### config.mk
export PLATFORM = ihp-sg13g2
export DESIGN_NAME = store_write_buffer
export DESIGN_NICKNAME = d
export VERILOG_FILES = /design/src/rtl/store_write_buffer_pkg.sv /design/src/rtl/store_write_buffer.sv
export SDC_FILE = /design/constraint.sdc
export NUM_CORES = 1
export LEC_CHECK = 0
export ABC_AREA = 1
export BUFFER_PORTS_ARGS = -buffer_cell sg13g2_buf_2
export CAP_MARGIN = 20
export CELL_PAD_IN_SITES_DETAIL_PLACEMENT = 0
export CELL_PAD_IN_SITES_GLOBAL_PLACEMENT = 1
export CORE_MARGIN = 20
export CORE_UTILIZATION = 48
export CTS_CLUSTER_SIZE = 4
export DETAILED_ROUTE_END_ITERATION = 7
export HOLD_SLACK_MARGIN = 0.1
export PLACE_DENSITY_LB_ADDON = 0.1
export SYNTH_ARGS = -nofsm -noshare
export SYNTH_HDL_FRONTEND = slang
export SYNTH_SLANG_ARGS = --single-unit
### constraint.sdc
create_clock -name clk -period 2.4 [get_ports clk]
set_input_delay 0.48 -clock clk [delete_from_list [all_inputs] [get_ports clk]]
set_output_delay 0.48 -clock clk [all_outputs]
set_load 0.1 [all_outputs]
### src/rtl/store_write_buffer_pkg.sv
// Shared types and helpers for the store write buffer.
package store_write_buffer_pkg;

   // One buffered store: word address, merged lane enables, merged data and
   // the cache-management flag. The valid bit is kept separately so it can be
   // reset without resetting the payload.
   typedef struct packed {
      logic [29:0] word_addr;
      logic [3:0]  be;
      logic [31:0] data;
      logic        cache_op;
   } wb_entry_t;

   // Replace the bytes of old_data selected by be with the bytes of new_data.
   function automatic logic [31:0] merge_lanes(
      input logic [31:0] old_data,
      input logic [31:0] new_data,
      input logic [3:0]  be
   );
      logic [31:0] result;
      result = old_data;
      for (int i = 0; i < 4; i++) begin
         if (be[i]) result[8*i +: 8] = new_data[8*i +: 8];
      end
      return result;
   endfunction

endpackage

### src/rtl/store_write_buffer.sv
// Store write buffer: a small in-order FIFO between the store queue and the
// data-cache write port. Back-to-back stores to the same word merge into the
// youngest entry; entries drain oldest-first over a valid/ready port, and a
// load word address is checked against every buffered entry.
module store_write_buffer
   import store_write_buffer_pkg::*;
#(
   parameter int DEPTH        = 4,
   parameter bit ENABLE_MERGE = 1'b1
) (
   input  logic        clk,
   input  logic        rst,

   input  logic        sq_valid,
   input  logic [31:0] sq_addr,
   input  logic [3:0]  sq_be,
   input  logic [31:0] sq_data,
   input  logic        sq_cache_op,
   output logic        sq_pop,

   output logic        mem_valid,
   input  logic        mem_ready,
   output logic [29:0] mem_addr,
   output logic [3:0]  mem_be,
   output logic [31:0] mem_data,
   output logic        mem_cache_op,

   input  logic [29:0] load_addr,
   output logic        load_conflict,

   input  logic        drain_req,
   output logic        empty,
   output logic        full
);

   localparam int             PTR_W      = $clog2(DEPTH);
   localparam logic [PTR_W:0] COUNT_FULL = (PTR_W + 1)'(DEPTH);

   wb_entry_t        entries [DEPTH];
   logic [DEPTH-1:0] valid;

   logic [PTR_W-1:0] head;
   logic [PTR_W-1:0] tail;
   logic [PTR_W-1:0] youngest;
   logic [PTR_W:0]   count;
   logic [PTR_W:0]   count_next;

   logic merge;
   logic accept;
   logic push;
   logic merge_en;
   logic pop;

   // The two low address bits only select lanes, which sq_be already encodes.
   logic unused_addr_bits;
   assign unused_addr_bits = ^sq_addr[1:0];

   assign youngest = tail - PTR_W'(1);

   // Merge decision: same word as the youngest entry, neither side a cache op,
   // merging not suppressed, and never touching an entry on the mem port.
   always_comb begin
      // NOTE: every always_comb output gets a default first so no path can
      // leave it unassigned and infer a latch.
      merge = 1'b0;
      if (ENABLE_MERGE && sq_valid && !drain_req && !sq_cache_op &&
          (count != '0) &&
          !entries[youngest].cache_op &&
          (entries[youngest].word_addr == sq_addr[31:2]) &&
          ((youngest != head) || !mem_valid)) begin
         merge = 1'b1;
      end
   end

   // A store is taken when it merges or a free slot exists at cycle start;
   // nothing is popped from the store queue while reset is asserted.
   assign accept   = sq_valid && !rst && (merge || !full);
   assign sq_pop   = accept;
   assign push     = accept && !merge;
   assign merge_en = accept && merge;

   // Oldest entry goes straight to the memory port.
   assign mem_valid    = !empty;
   assign mem_addr     = entries[head].word_addr;
   assign mem_be       = entries[head].be;
   assign mem_data     = entries[head].data;
   assign mem_cache_op = entries[head].cache_op;
   assign pop          = mem_valid && mem_ready;

   assign count_next = count + (PTR_W + 1)'(push) - (PTR_W + 1)'(pop);

   // Pointer, occupancy and valid-bit state; reset drops every entry and any
   // in-flight handshake.
   always_ff @(posedge clk) begin
      // NOTE: sequential state uses non-blocking assignments so every flop
      // samples pre-edge values regardless of statement order.
      if (rst) begin
         head  <= '0;
         tail  <= '0;
         count <= '0;
         valid <= '0;
         empty <= 1'b1;
         full  <= 1'b0;
      end else begin
         if (pop) begin
            valid[head] <= 1'b0;
            head        <= head + PTR_W'(1);
         end
         if (push) begin
            valid[tail] <= 1'b1;
            tail        <= tail + PTR_W'(1);
         end
         count <= count_next;
         empty <= (count_next == '0);
         full  <= (count_next == COUNT_FULL);
      end
   end

   // Entry payload: allocate at the tail or merge lanes into the youngest.
   always_ff @(posedge clk) begin
      // NOTE: the payload array is deliberately not reset; the valid bits and
      // pointers decide what is live, so stale payload is never observed.
      if (push) begin
         entries[tail] <= '{word_addr: sq_addr[31:2],
                            be:        sq_be,
                            data:      sq_data,
                            cache_op:  sq_cache_op};
      end else if (merge_en) begin
         entries[youngest].be   <= entries[youngest].be | sq_be;
         entries[youngest].data <= merge_lanes(entries[youngest].data, sq_data, sq_be);
      end
   end

   // Load-address conflict: any live entry at the load's word, cache ops
   // included so the check stays conservative.
   logic [DEPTH-1:0] conflict_hit;

   for (genvar g = 0; g < DEPTH; g++) begin : g_conflict
      assign conflict_hit[g] = valid[g] && (entries[g].word_addr == load_addr);
   end

   assign load_conflict = |conflict_hit;

endmodule

# == Yosys cells after proc, flatten, opt, wreduce, memory -nomap -nowiden ==
# Memories as Yosys holds them, arrays and structs flattened. A register that Yosys moved wholly into a read port is not among the register bits.
# Cells that the tools add are included.
# classes
add_sub_neg,5
n_mul,0
div_mod_pow,0
order_cmp,4
n_eq_ne,7
shifts,0
muxes,30
n_bitwise,4
n_reduce_logical,30
# op_table
operator,n
30-bit equality test,5
8-bit two-way mux,12
67-bit two-way mux,1
67-bit OR reduction,1
1-bit logical AND,17
4-bit two-way mux,3
1-bit two-way mux,8
2-bit two-way mux,4
4-bit bitwise OR,2
1-bit zero test,7
"2-bit by 3-bit less-than comparator with 1-bit output, second input constant",2
"2-bit by 1-bit adder with 2-bit output, second input constant",2
4-bit bitwise AND,1
1-bit demux with 2-bit select,2
"2-bit by 1-bit >= comparator with 1-bit output, second input constant",2
4-bit inverter,1
4-bit OR reduction,1
3-bit by 1-bit adder with 3-bit output,1
"3-bit equality test, second input constant",1
3-bit zero test,1
3-bit nonzero test,1
3-bit by 1-bit subtractor with 3-bit output,1
1-bit logical OR,2
2-bit inequality test,1
"2-bit by 1-bit subtractor with 2-bit output, second input constant",1
# word_totals
reg_bits,13
latchBits,0
ram_bits,268
romBits,0
input_bits,104
output_inout_bits,72
elab_cells,87
n_memories,1
# memory_table
memory,words,width,read_ports,rd_ports_with_merged_regs,write_ports,line_no,source
entries,4,67,6,1,1,store_write_buffer.sv:39,wb_entry_t entries [DEPTH];

# == Longest topological paths before layout ==
# Gate-level depths: netlist of the first run.
# depth
ltp_word,16
ltp_mapped,24
ltp_nobuf,20

# == Least setup slack after synthesis of the first run ==
# Ideal clock, no wire load.
# synth_timing
kind,register to register
from,reg empty
to,mem entries[0][25] (netlist bit)
setup_time_ns,0.122
arrival_ns,2.484
t_required_ns,2.278
setup_slack_ns,-0.206
path_stages_with_launch,18
path_buffers,2
synth_period_minus_slack_ns,2.606
cell_sequence,dfrbpq_1 -> inv_1 -> nand2_1 -> nor2_1 -> nand2_1 -> nor2b_1 -> nor2_1 -> nand2_1 -> nor2_2 -> nand2_1 -> nor2_2 -> nand2_2 -> a21oi_2 -> nand2b_1 -> nor2_1 -> buf_4 -> buf_8 -> mux2_1
# synth_via
elab_chain_len,11
word_cells_on_any_way,17
classes_between,mux (9); reduce/logical (8)
# synth_rtl
element,line_no,source
"start, declared",store_write_buffer.sv:32,"output logic empty,"
"start signal, assigned",store_write_buffer.sv:114,empty <= (count_next == '0);
1-bit logical OR (*),store_write_buffer.sv:70,((youngest != head) || !mem_valid)) begin
1-bit logical AND (*),store_write_buffer.sv:69,(entries[youngest].word_addr == sq_addr[31:2]) &&
1-bit two-way mux (*),store_write_buffer.sv:66,if (ENABLE_MERGE && sq_valid && !drain_req && !sq_cache_op &&
1-bit logical OR (*),store_write_buffer.sv:77,assign accept = sq_valid && !rst && (merge || !full);
1-bit logical AND (*),store_write_buffer.sv:77,
named net sq_pop,store_write_buffer.sv:19,"output logic sq_pop,"
1-bit logical AND,store_write_buffer.sv:80,assign merge_en = accept && merge;
1-bit two-way mux,store_write_buffer.sv:128,end else if (merge_en) begin
1-bit two-way mux,store_write_buffer.sv:123,if (push) begin
1-bit two-way mux (not written as such),"store_write_buffer.sv:129, store_write_buffer.sv:130",
67-bit OR reduction (no line),--,
67-bit two-way mux (no line) or 2-bit two-way mux (tied branches),--,
"end, declared",store_write_buffer.sv:39,
# Mark *: on every way through the listed nets, which the timed path passes. The rest lies on a longest branch. The select of a mux whose other input is x is not followed.

# == Final worst setup path of the first run ==
# layout_timing
from,reg tail[0]
to,out sq_pop
# layout_via
elab_chain_len,9
word_cells_on_any_way,12
classes_between,add/sub (1); eq/ne (2); mux (1); reduce/logical (7); memory (1)
# layout_rtl
element,line_no,source
"start, declared",store_write_buffer.sv:43,logic [PTR_W-1:0] tail;
"start signal, assigned",store_write_buffer.sv:111,tail <= tail + PTR_W'(1);
2-bit by 1-bit subtractor with 2-bit output (*),store_write_buffer.sv:58,assign youngest = tail - PTR_W'(1);
branches (longest 4 deep; another with memory read 4 x 67 bit),--,
1-bit logical AND (*),store_write_buffer.sv:69,
1-bit two-way mux (*),store_write_buffer.sv:66,
1-bit logical OR (*),store_write_buffer.sv:77,
1-bit logical AND (*),store_write_buffer.sv:77,
"end, declared",store_write_buffer.sv:19,
# Mark *: on every way between the ends.

==> flow_metrics.py, run 1 <==
metrics = {
    "sta": {
        "tightest_slew_ps": 346,
        "min_period_ps": 2470,
        "max_clock_freq_ghz": 0.404,
        "setup_viol": 32,
        "rsz0062_at_grt": "yes",
        "fin_ws_ps": -73.8,
        "tns_ps": -411,
        "finalCritPeriodShare": 1.03,
        "whs_ps": 220,
        "fin_worst_skew_ps": 8.89,
        "relSlewSlack": 0.862,
        "drv_fanout": 1,
        "slew_violations": 0,
        "finalHoldViolCount": 0,
    },
    "die": {
        "start_util": 0.489,
        "pin_count": 176,
        "core-area_mm2": 0.0670,
        "die_h_um": 301,
        "num_rows": 68,
        "tapCellCount": 0,
        "die_area_mm2": 0.0907,
        "die_w_um": 301,
    },
    "layout": {
        "postLayoutCellArea_mm2": 0.0440,
        "drive_gt1_frac": 0.206,
        "final_core_util": 0.657,
        "diodes": 0,
        "regArea_mm2": 0.0139,
        "fillers": 3303,
        "syn_to_final_growth_pct": 34.4,
        "nNetsFinal": 2958,
        "multi_input_area_mm2": 0.0155,
        "fin_cells": 2862,
    },
    "yosys": {
        "synth_top_area_share": 0.423,
        "ys.flop_type": "dfrbpq_1",
        "post-synth-top-count-cell": "nand2_1",
        "netlist-cell-type-count": 37,
        "synthTopCellsByArea": "dfrbpq_1 42%, nand2_1 9.4%, mux2_1 9.1%, a22oi_1 6.7%, a21oi_1 4.4%",
        "synth.largest_area_cell": "dfrbpq_1",
        "yosysWarnings": 1,
        "syn_avg_cell_area_um2": 14.7,
        "ys_ff_latch": 283,
        "yosysSeqAreaShare": 0.423,
        "syn_area_mm2": 0.0328,
        "synth_commonest_cells": "422 x nand2_1, 283 x dfrbpq_1, 203 x a22oi_1",
        "syn_inst": 2221,
    },
    "grt": {
        "grt.overflow.total": 0,
        "grt_start_max_net_pins": 17,
        "grt_pass1_wl_um": 137000,
        "grt_usage": 0.135,
        "antenna_found_initial": 0,
        "grt_pass1_vias": 17400,
    },
    "setup_path": {
        "end_kind": "primary output",
        "cp.arrival_ps": 1990,
        "critPathRequiredTime_ps": 1920,
        "crit_fanout": 8,
        "critPathKind": "reg2out",
        "start_kind": "flip-flop",
    },
    "route": {
        "antenna_left": 0,
        "drc_errors": 0,
        "drt-initial-drc-count": 1541,
        "wl_um": 95500,
        "vias": 18000,
        "detail_route.wl_per_cell_um": 33.4,
        "avgViaCountPerCell": 6.28,
        "drt_first_pass_iters": 7,
    },
    "cts": {
        "cts-root-buf": "buf_8",
        "cts_tree": "done",
        "htreeDepth": 4,
        "clockBufferDepth": 3,
        "cts_num_sinks": 283,
        "worstSkewPairLatency_ps": 410,
        "cts_made_buffers": 88,
        "path_clk_slew_ps": 20,
    },
    "placement": {
        "hpwl_um": 75300,
        "port_buffers": 173,
        "place_area_mm2": 0.0387,
        "place_congestion": 0.617,
        "dp.cells": 2730,
    },
    "outcome": {
        "outcome": "finished with violations",
        "violations": "max-fanout violations, negative setup slack",
    },
    "pwr": {
        "ir_drop_uv": 10900,
        "p_per_area_mw_per_mm2": 655,
        "power.leakage_nw": 1820,
    },
    "flow_run": {
        "maxCapViolCount": 0,
    },
    "min_path": {
        "hold_path.class": "in2reg",
    },
}
sequential cells by signal, summed over array words and instances (netlist names), named ones only:
| name | cells |
|---|---|
| entries | 268 |
| valid | 4 |
| count | 3 |
| head | 2 |
| tail | 2 |
| empty | 1 |
| full | 1 |
cells by family after synthesis:
group,after synthesis,synth area share
AND/OR/NAND/NOR,775,0.190
AO/OA/AOI/OAI,540,0.166
buffers and inverters,418,0.112
flip-flops,283,0.423
multiplexers,164,0.0909
XOR/XNOR,40,0.0177
other,1,0.000222
timing repair:
item,in CTS,in global routing
hold buffers,0,0
setup buffers,17,23
endpoints found under the setup margin,176,296
pin swaps,17,48
gates resized for setup,34,113
power breakdown:
part / internal [mW] / switching, mW / total (mW)
Sequential: 9.27 / 1.49 / 10.8
Clock: 5.81 / 2.13 / 7.95
Combinational: 4.12 / 6.02 / 10.1
Total: 19.2 / 9.65 / 28.9
worst max-delay path: stages, from the launching register on:
cell      delay (ps)
dfrbpq_2         200
buf_8            100
inv_16            30
nor2_2            70
buf_8            100
buf_8             80
nand2_1           60
nand2_2           50
nor2_2            30
xnor2_1          150
nand2_2          100
nor2_2           100
nand2_2           80
nor2_2            70
nand2_2           90
a21oi_2          100
buf_8            100
buf_16            80
routing by layer:
metal / global-route usage / routed length (µm)
Metal2: 0.330 / 46500
Metal3: 0.207 / 40500
Metal4: 0.0170 / 8310
Metal5: 0 / 205
metrics by stage:
| stage | setup WS [ps] | power, mW |
|---|---|---|
| after floorplan | 45.2 | 16.5 |
| after global placement | -61.5 | 20.4 |
| after detailed placement | -259 | 20.6 |
| after CTS | -118 | 28.7 |
| after global routing | -212 | 29.8 |
| final | -73.8 | 28.9 |
cell usage in the layout, fill, tap and decap left out, types with 6 or more instances in the layout:
cell type	count
buf_1	164
nand4_1	15
mux2_2	6
nand3_1	56
inv_1	181
a21o_2	7
inv_4	6
nor3_1	23
xnor2_1	30
tiehi	283
mux2_1	158
and2_1	39
buf_2	183
nand2_1	393
a21oi_2	9
a221oi_1	18
a22oi_1	203
o21ai_1	141
xor2_1	10
a21o_1	9
a21oi_1	153
buf_4	23
nor2_1	100
nand2_2	73
nor2_2	52
buf_8	70
buf_16	146
dfrbpq_1	280
path summary, 6_finish.rpt:
path / start / endpoint / slack, ps / depth (start not counted)
max: tail[0] / sq_pop / -70 / 17
min: rst / count[1] / 220 / 2
max reg2reg: tail[0] / entries[2][27] / -30 / 23
min reg2reg: entries[0][0] / entries[0][0] / 320 / 2
area by class of cell:
cell class | count | area share
Multi-Input combinational cell | 1519 | 0.353
Sequential cell | 283 | 0.315
Timing Repair Buffer | 489 | 0.161
Clock buffer | 97 | 0.0994
Tie cell | 283 | 0.0466
Inverter | 190 | 0.0253
Clock inverter | 1 | 0.000124
Power figures use the tool's default switching activity.
==> inputs of run 2 (changes only) <==
Settings changed: RECOVER_POWER set to 50.
==> flow_metrics.py, run 2 (same netlist as run 1, synthesis figures left out) <==
metrics = {
    "grt": {
        "grt_usage": 0.135,
        "grt_pass1_wl_um": 137000,
        "grt_pass1_vias": 17400,
        "antenna_found_initial": 0,
        "grt.overflow.total": 0,
        "grt_start_max_net_pins": 17,
    },
    "setup_path": {
        "critPathRequiredTime_ps": 1920,
        "critPathKind": "reg2out",
        "cp.arrival_ps": 1990,
        "end_kind": "primary output",
        "start_kind": "flip-flop",
        "crit_start": "tail[0]",
        "rr_startpoint": "tail[0]",
        "crit_fanout": 8,
    },
    "min_path": {
        "hold_path.class": "in2reg",
        "worstHoldStart": "rst",
    },
    "route": {
        "vias": 18000,
        "drt_first_pass_iters": 5,
        "avgViaCountPerCell": 6.27,
        "wl_um": 95500,
        "antenna_left": 0,
        "detail_route.wl_per_cell_um": 33.4,
        "wl_metal4_um": 8350,
        "drc_errors": 0,
        "drt-initial-drc-count": 1539,
        "wl_metal2_um": 46400,
        "wl_metal3_um": 40500,
    },
    "sta": {
        "slew_violations": 0,
        "finalHoldViolCount": 0,
        "tightest_slew_ps": 425,
        "rsz0062_at_grt": "yes",
        "min_period_ps": 2470,
        "finalCritPeriodShare": 1.03,
        "setup_viol": 27,
        "max_clock_freq_ghz": 0.405,
        "relSlewSlack": 0.831,
        "drv_fanout": 1,
        "fin_ws_ps": -70.1,
        "fin_worst_skew_ps": 8.92,
    },
    "placement": {
        "hpwl_um": 75300,
        "dp.cells": 2730,
        "place_congestion": 0.617,
        "port_buffers": 173,
    },
    "die": {
        "tapCellCount": 0,
        "die_area_mm2": 0.0907,
        "die_w_um": 301,
        "pin_count": 176,
        "die_h_um": 301,
        "start_util": 0.489,
        "core-area_mm2": 0.0670,
        "num_rows": 68,
    },
    "layout": {
        "largest_reg_flops": 268,
        "nNetsFinal": 2958,
        "drive_gt1_frac": 0.205,
        "final_cell_mix": "393 x nand2_1, 283 x tiehi, 280 x dfrbpq_1, 203 x a22oi_1, 182 x inv_1",
        "fin_cells": 2862,
        "diodes": 0,
        "final_common_cell": "nand2_1",
        "reg_top3": "entries: 268 flops, valid: 4 flops, count: 3 flops",
        "syn_to_final_growth_pct": 34.4,
        "regMostFlops": "entries",
    },
    "pwr": {
        "ir_drop_uv": 10900,
        "p_per_area_mw_per_mm2": 655,
        "report.power.total_mw": 28.8,
        "power.leakage_nw": 1820,
    },
    "cts": {
        "path_clk_slew_ps": 20,
        "worstSkewPairLatency_ps": 410,
        "clockBufferDepth": 3,
        "cts_tree": "done",
        "htreeDepth": 4,
        "cts_made_buffers": 88,
        "cts-root-buf": "buf_8",
        "cts_num_sinks": 283,
    },
    "flow_run": {
        "maxCapViolCount": 0,
    },
    "outcome": {
        "outcome": "finished with violations",
        "violations": "max-fanout violations, negative setup slack",
    },
}
## run 2: cell types whose count changed in the layout (fill, tap and decap cells not counted)
cell,delta
inv_1,+1
buf_1,+3
buf_2,-3
inv_4,-1
## run 2: through the flow
| step | area, µm² | TNS (ps) | setup slack (ps) | hold slack (ps) | util |
|---|---|---|---|---|---|
| floorplan | 34800 | 0 | 45.2 | 284 | - |
| global placement | 38700 | -3200 | -61.5 | 303 | 0.577 |
| detailed placement | 38700 | -13730 | -259 | 306 | 0.577 |
| CTS | 43300 | -118 | -118 | 196 | 0.647 |
| global route | 44000 | -10740 | -212 | 188 | 0.657 |
| finish | 44000 | -282 | -70.1 | 220 | 0.657 |
## run 2: worst max-delay path: stages, from the launching register on
cell and delay, ps:
dfrbpq_2 200, buf_8 100, inv_16 30, nor2_2 70
buf_8 100, buf_8 80, nand2_1 50, nand2_1 50
nor2_2 40, xnor2_1 190, nand2_2 120, nor2_2 80
nand2_2 70, nor2_2 60, nand2_2 80, a21oi_2 100
buf_8 100, buf_16 80
## run 2: routing by layer
metal / vias up / share of wire / global-route usage
Metal2: 8344 / 0.49 / 0.330
Metal5: - / 0.0025 / 0
Metal1: 8707 / - / -
Metal3: 875 / 0.42 / 0.207
Metal4: 27 / 0.087 / 0.0170
## run 2: final timing paths
kind                                  endpoint  slack (ps)  cells after the start
worst min register to register   entries[0][0]         320                      2
worst max register to register  entries[2][27]         -20                     23
worst min-delay path                  count[1]         220                      2
worst max-delay path                    sq_pop         -70                     17
## run 2: where the power goes
| part | switching [mW] | internal [mW] | total, mW |
|---|---|---|---|
| combinational | 6.02 | 4.11 | 10.1 |
| clock | 2.13 | 5.81 | 7.95 |
| sequential | 1.49 | 9.27 | 10.8 |
| total | 9.64 | 19.2 | 28.8 |
## run 2: cell type report
cell class	instances	area (µm²)
fillers	3306	23000
flip-flops and latches	283	13900
multi-input cells	1519	15500
inverters	190	1110
tie cells	283	2050
clock buffers	97	4380
clock inverters	1	5.44
repair buffers	489	7070
## run 2: timing repair
item                                   CTS  global route
endpoints found under the hold margin    0             0
hold buffers                             0             0
setup endpoints to repair              176           296
gates cloned                             0             0
resized for setup                       34           113
pin swaps                               17            48
setup buffers                           17            23
==> inputs of run 3 (changes only) <==
==> constraint.sdc (replaced) <==
create_clock -name clk -period 2.4 [get_ports clk]
set_input_delay 0.24 -clock clk [delete_from_list [all_inputs] [get_ports clk]]
set_output_delay 0.24 -clock clk [all_outputs]
set_load 0.1 [all_outputs]
==> flow_metrics.py, run 3 (same netlist as run 1, synthesis figures left out) <==
metrics = {
    "setup_path": {
        "cp_top_family": "simple AND/OR/NAND/NOR gates",
        "regToRegSetupSlack_ps": -60,
        "reg2reg_depth": 21,
        "critPathRequiredTime_ps": 2690,
        "start_kind": "flip-flop",
        "critPathKind": "reg2reg",
        "cp.arrival_ps": 2740,
        "end_kind": "flip-flop",
        "path_cells": "buf_2 > nand2_2 > buf_1 > nand2_2 > nand2_1 > nor2b_1 > nor2_1 > nand2_1 > nor2_2 > nand2_1 > nor2_2 > nand2_2 > buf_1 > nor2_2 > buf_8 > inv_8 > buf_2 > nor2_2 > buf_8 > mux2_1 > mux2_1",
        "crit_slowest_cell": "nand2_2",
        "max_stage_delay_ps": 200,
        "cp.buffers_inverters": 7,
        "crit_fanout": 8,
        "rr_startpoint": "tail[0]",
        "cp.depth": 21,
        "cpMostUsedCell": "nor2_2",
        "r2r_end": "entries[1][27]",
    },
    "outcome": {
        "violations": "max-fanout violations, negative setup slack",
        "outcome": "finished with violations",
    },
    "layout": {
        "fin_cells": 2858,
        "regMostFlops": "entries",
        "nNetsFinal": 2954,
        "largest_reg_flops": 268,
        "drive_gt1_frac": 0.183,
        "diodes": 0,
        "fillers": 3401,
        "final_cell_mix": "389 x nand2_1, 283 x tiehi, 281 x dfrbpq_1, 208 x buf_1, 203 x a22oi_1",
        "syn_to_final_growth_pct": 30.6,
        "reg_top3": "entries: 268 flops, valid: 4 flops, count: 3 flops",
        "final_common_cell": "nand2_1",
    },
    "route": {
        "wl_metal4_um": 9060,
        "drt-initial-drc-count": 1434,
        "drt_first_pass_iters": 5,
        "wl_um": 94800,
        "drc_errors": 0,
        "antenna_left": 0,
        "detail_route.wl_per_cell_um": 33.2,
        "top_layer": "Metal5",
        "avgViaCountPerCell": 6.26,
        "wl_metal3_um": 40100,
        "wl_metal2_um": 45500,
        "vias": 17900,
    },
    "sta": {
        "max_clock_freq_ghz": 0.407,
        "setup_viol": 84,
        "finalHoldViolCount": 0,
        "slew_violations": 0,
        "whs_ps": 136,
        "tightest_slew_ps": 498,
        "fin_worst_skew_ps": 16.3,
        "finalCritPeriodShare": 1.02,
        "min_period_ps": 2460,
        "relSlewSlack": 0.801,
        "fin_ws_ps": -57.6,
        "rsz0062_at_grt": "yes",
        "drv_fanout": 1,
    },
    "pwr": {
        "p_comb_frac": 0.314,
        "p_sw_frac": 0.344,
        "power.leakage_nw": 1860,
        "p_seq_frac": 0.396,
        "p_per_area_mw_per_mm2": 637,
        "power_switching_mw": 9.37,
        "ir_drop_uv": 15300,
        "p_clk_frac": 0.290,
        "internal-power_mw": 17.9,
    },
    "placement": {
        "port_buffers": 173,
        "place_congestion": 0.559,
        "hpwl_um": 75000,
        "dp.cells": 2706,
    },
    "flow_run": {
        "maxCapViolCount": 0,
    },
    "min_path": {
        "worstHoldStart": "sq_addr[26]",
        "hold_path.class": "in2reg",
        "hold_path_depth": 5,
        "min_to": "entries[0][61]",
    },
    "grt": {
        "antenna_found_initial": 0,
        "grt_usage": 0.134,
        "grt_pass1_vias": 17400,
        "grt.overflow.total": 0,
        "grt_pass1_wl_um": 135000,
        "grt_start_max_net_pins": 17,
    },
    "cts": {
        "cts_num_sinks": 283,
        "htreeDepth": 4,
        "cts_tree": "done",
        "cts-root-buf": "buf_8",
        "path_clk_slew_ps": 20,
        "cts_made_buffers": 88,
        "worstSkewPairLatency_ps": 420,
        "clockBufferDepth": 3,
    },
    "die": {
        "start_util": 0.489,
        "die_area_mm2": 0.0907,
        "die_w_um": 301,
        "tapCellCount": 0,
        "num_rows": 68,
        "core-area_mm2": 0.0670,
        "pin_count": 176,
        "die_h_um": 301,
    },
}
-- run 3: cell types whose count changed in the layout (fill, tap and decap cells not counted), moves of 3 or more --
cell           delta
nand2_2           +4
buf_16           -28
nand2_1           -4
a21o_1            +3
nor2_1           +11
dlygate4sd3_1     +7
buf_8             -7
buf_4             -8
a21o_2            -3
buf_1            +41
nor2_2           -11
buf_2             -9
-- run 3: worst max-delay path by stage --
stage	slack, ps	endpoint	from
6_report	-60	entries[1][27]	tail[0]
5_1_grt	-190	entries[2][25]	tail[0]
3_3_place_gp	-200	entries[1][14]	tail[0]
3_5_place_dp	-290	entries[1][52]	tail[0]
2_1_floorplan	50	entries[0][25]	empty
4_1_cts	-50	sq_pop	tail[0]
-- run 3: through the flow --
stage                     utilization  TNS [ps]  worst slack, ps  total power [mW]  instance area, µm²
after global routing            0.638    -19780             -188              28.3               42800
after global placement          0.552    -19520             -202              19.1               37000
final                           0.638     -2100            -57.6              27.3               42800
after floorplan                     -         0             45.2              16.5               34800
after CTS                       0.623     -46.7            -46.7              27.3               41800
after detailed placement        0.553    -30040             -288              19.3               37000
-- run 3: metal layers --
| layer | GRT usage | vias up |
|---|---|---|
| Metal3 | 0.205 | 950 |
| Metal4 | 0.0146 | 21 |
| Metal1 | - | 8684 |
| Metal2 | 0.329 | 8242 |
| Metal5 | 0 | - |
-- run 3: final cells by class --
class                           instances  area, µm²  area share
Clock buffer                           97       4380       0.102
Sequential cell                       283      13900       0.324
Clock inverter                          1       5.44    0.000127
Inverter                              190       1120      0.0261
Timing Repair Buffer                  485       5850       0.137
Multi-Input combinational cell       1519      15500       0.362
Tie cell                              283       2050      0.0480
-- run 3: repair_timing --
action	4_1_cts	5_1_grt
cloned	0	0
endpoints found under the hold margin	12	1
setup buffers	17	33
hold buffers	6	1
pin swaps	13	37
resized for setup	30	137
endpoints found under the setup margin	229	259
-- run 3: worst register-to-register path, delay by kind of cell, from the launching register on --
| family | cells | stage delay (ps) |
|---|---|---|
| AND/OR/NAND/NOR | 12 | 1110 |
| flip-flops | 1 | 190 |
| buffers and inverters | 7 | 730 |
| multiplexers | 2 | 340 |
-- run 3: power groups by stage --
stage	logic (mW)	registers, mW	clock network (mW)
floorplan	6.43	10.1	0
global placement	8.42	10.7	0
detailed placement	8.52	10.8	0
CTS	8.63	10.7	7.92
global route	9.17	11.0	8.14
finish	8.57	10.8	7.91
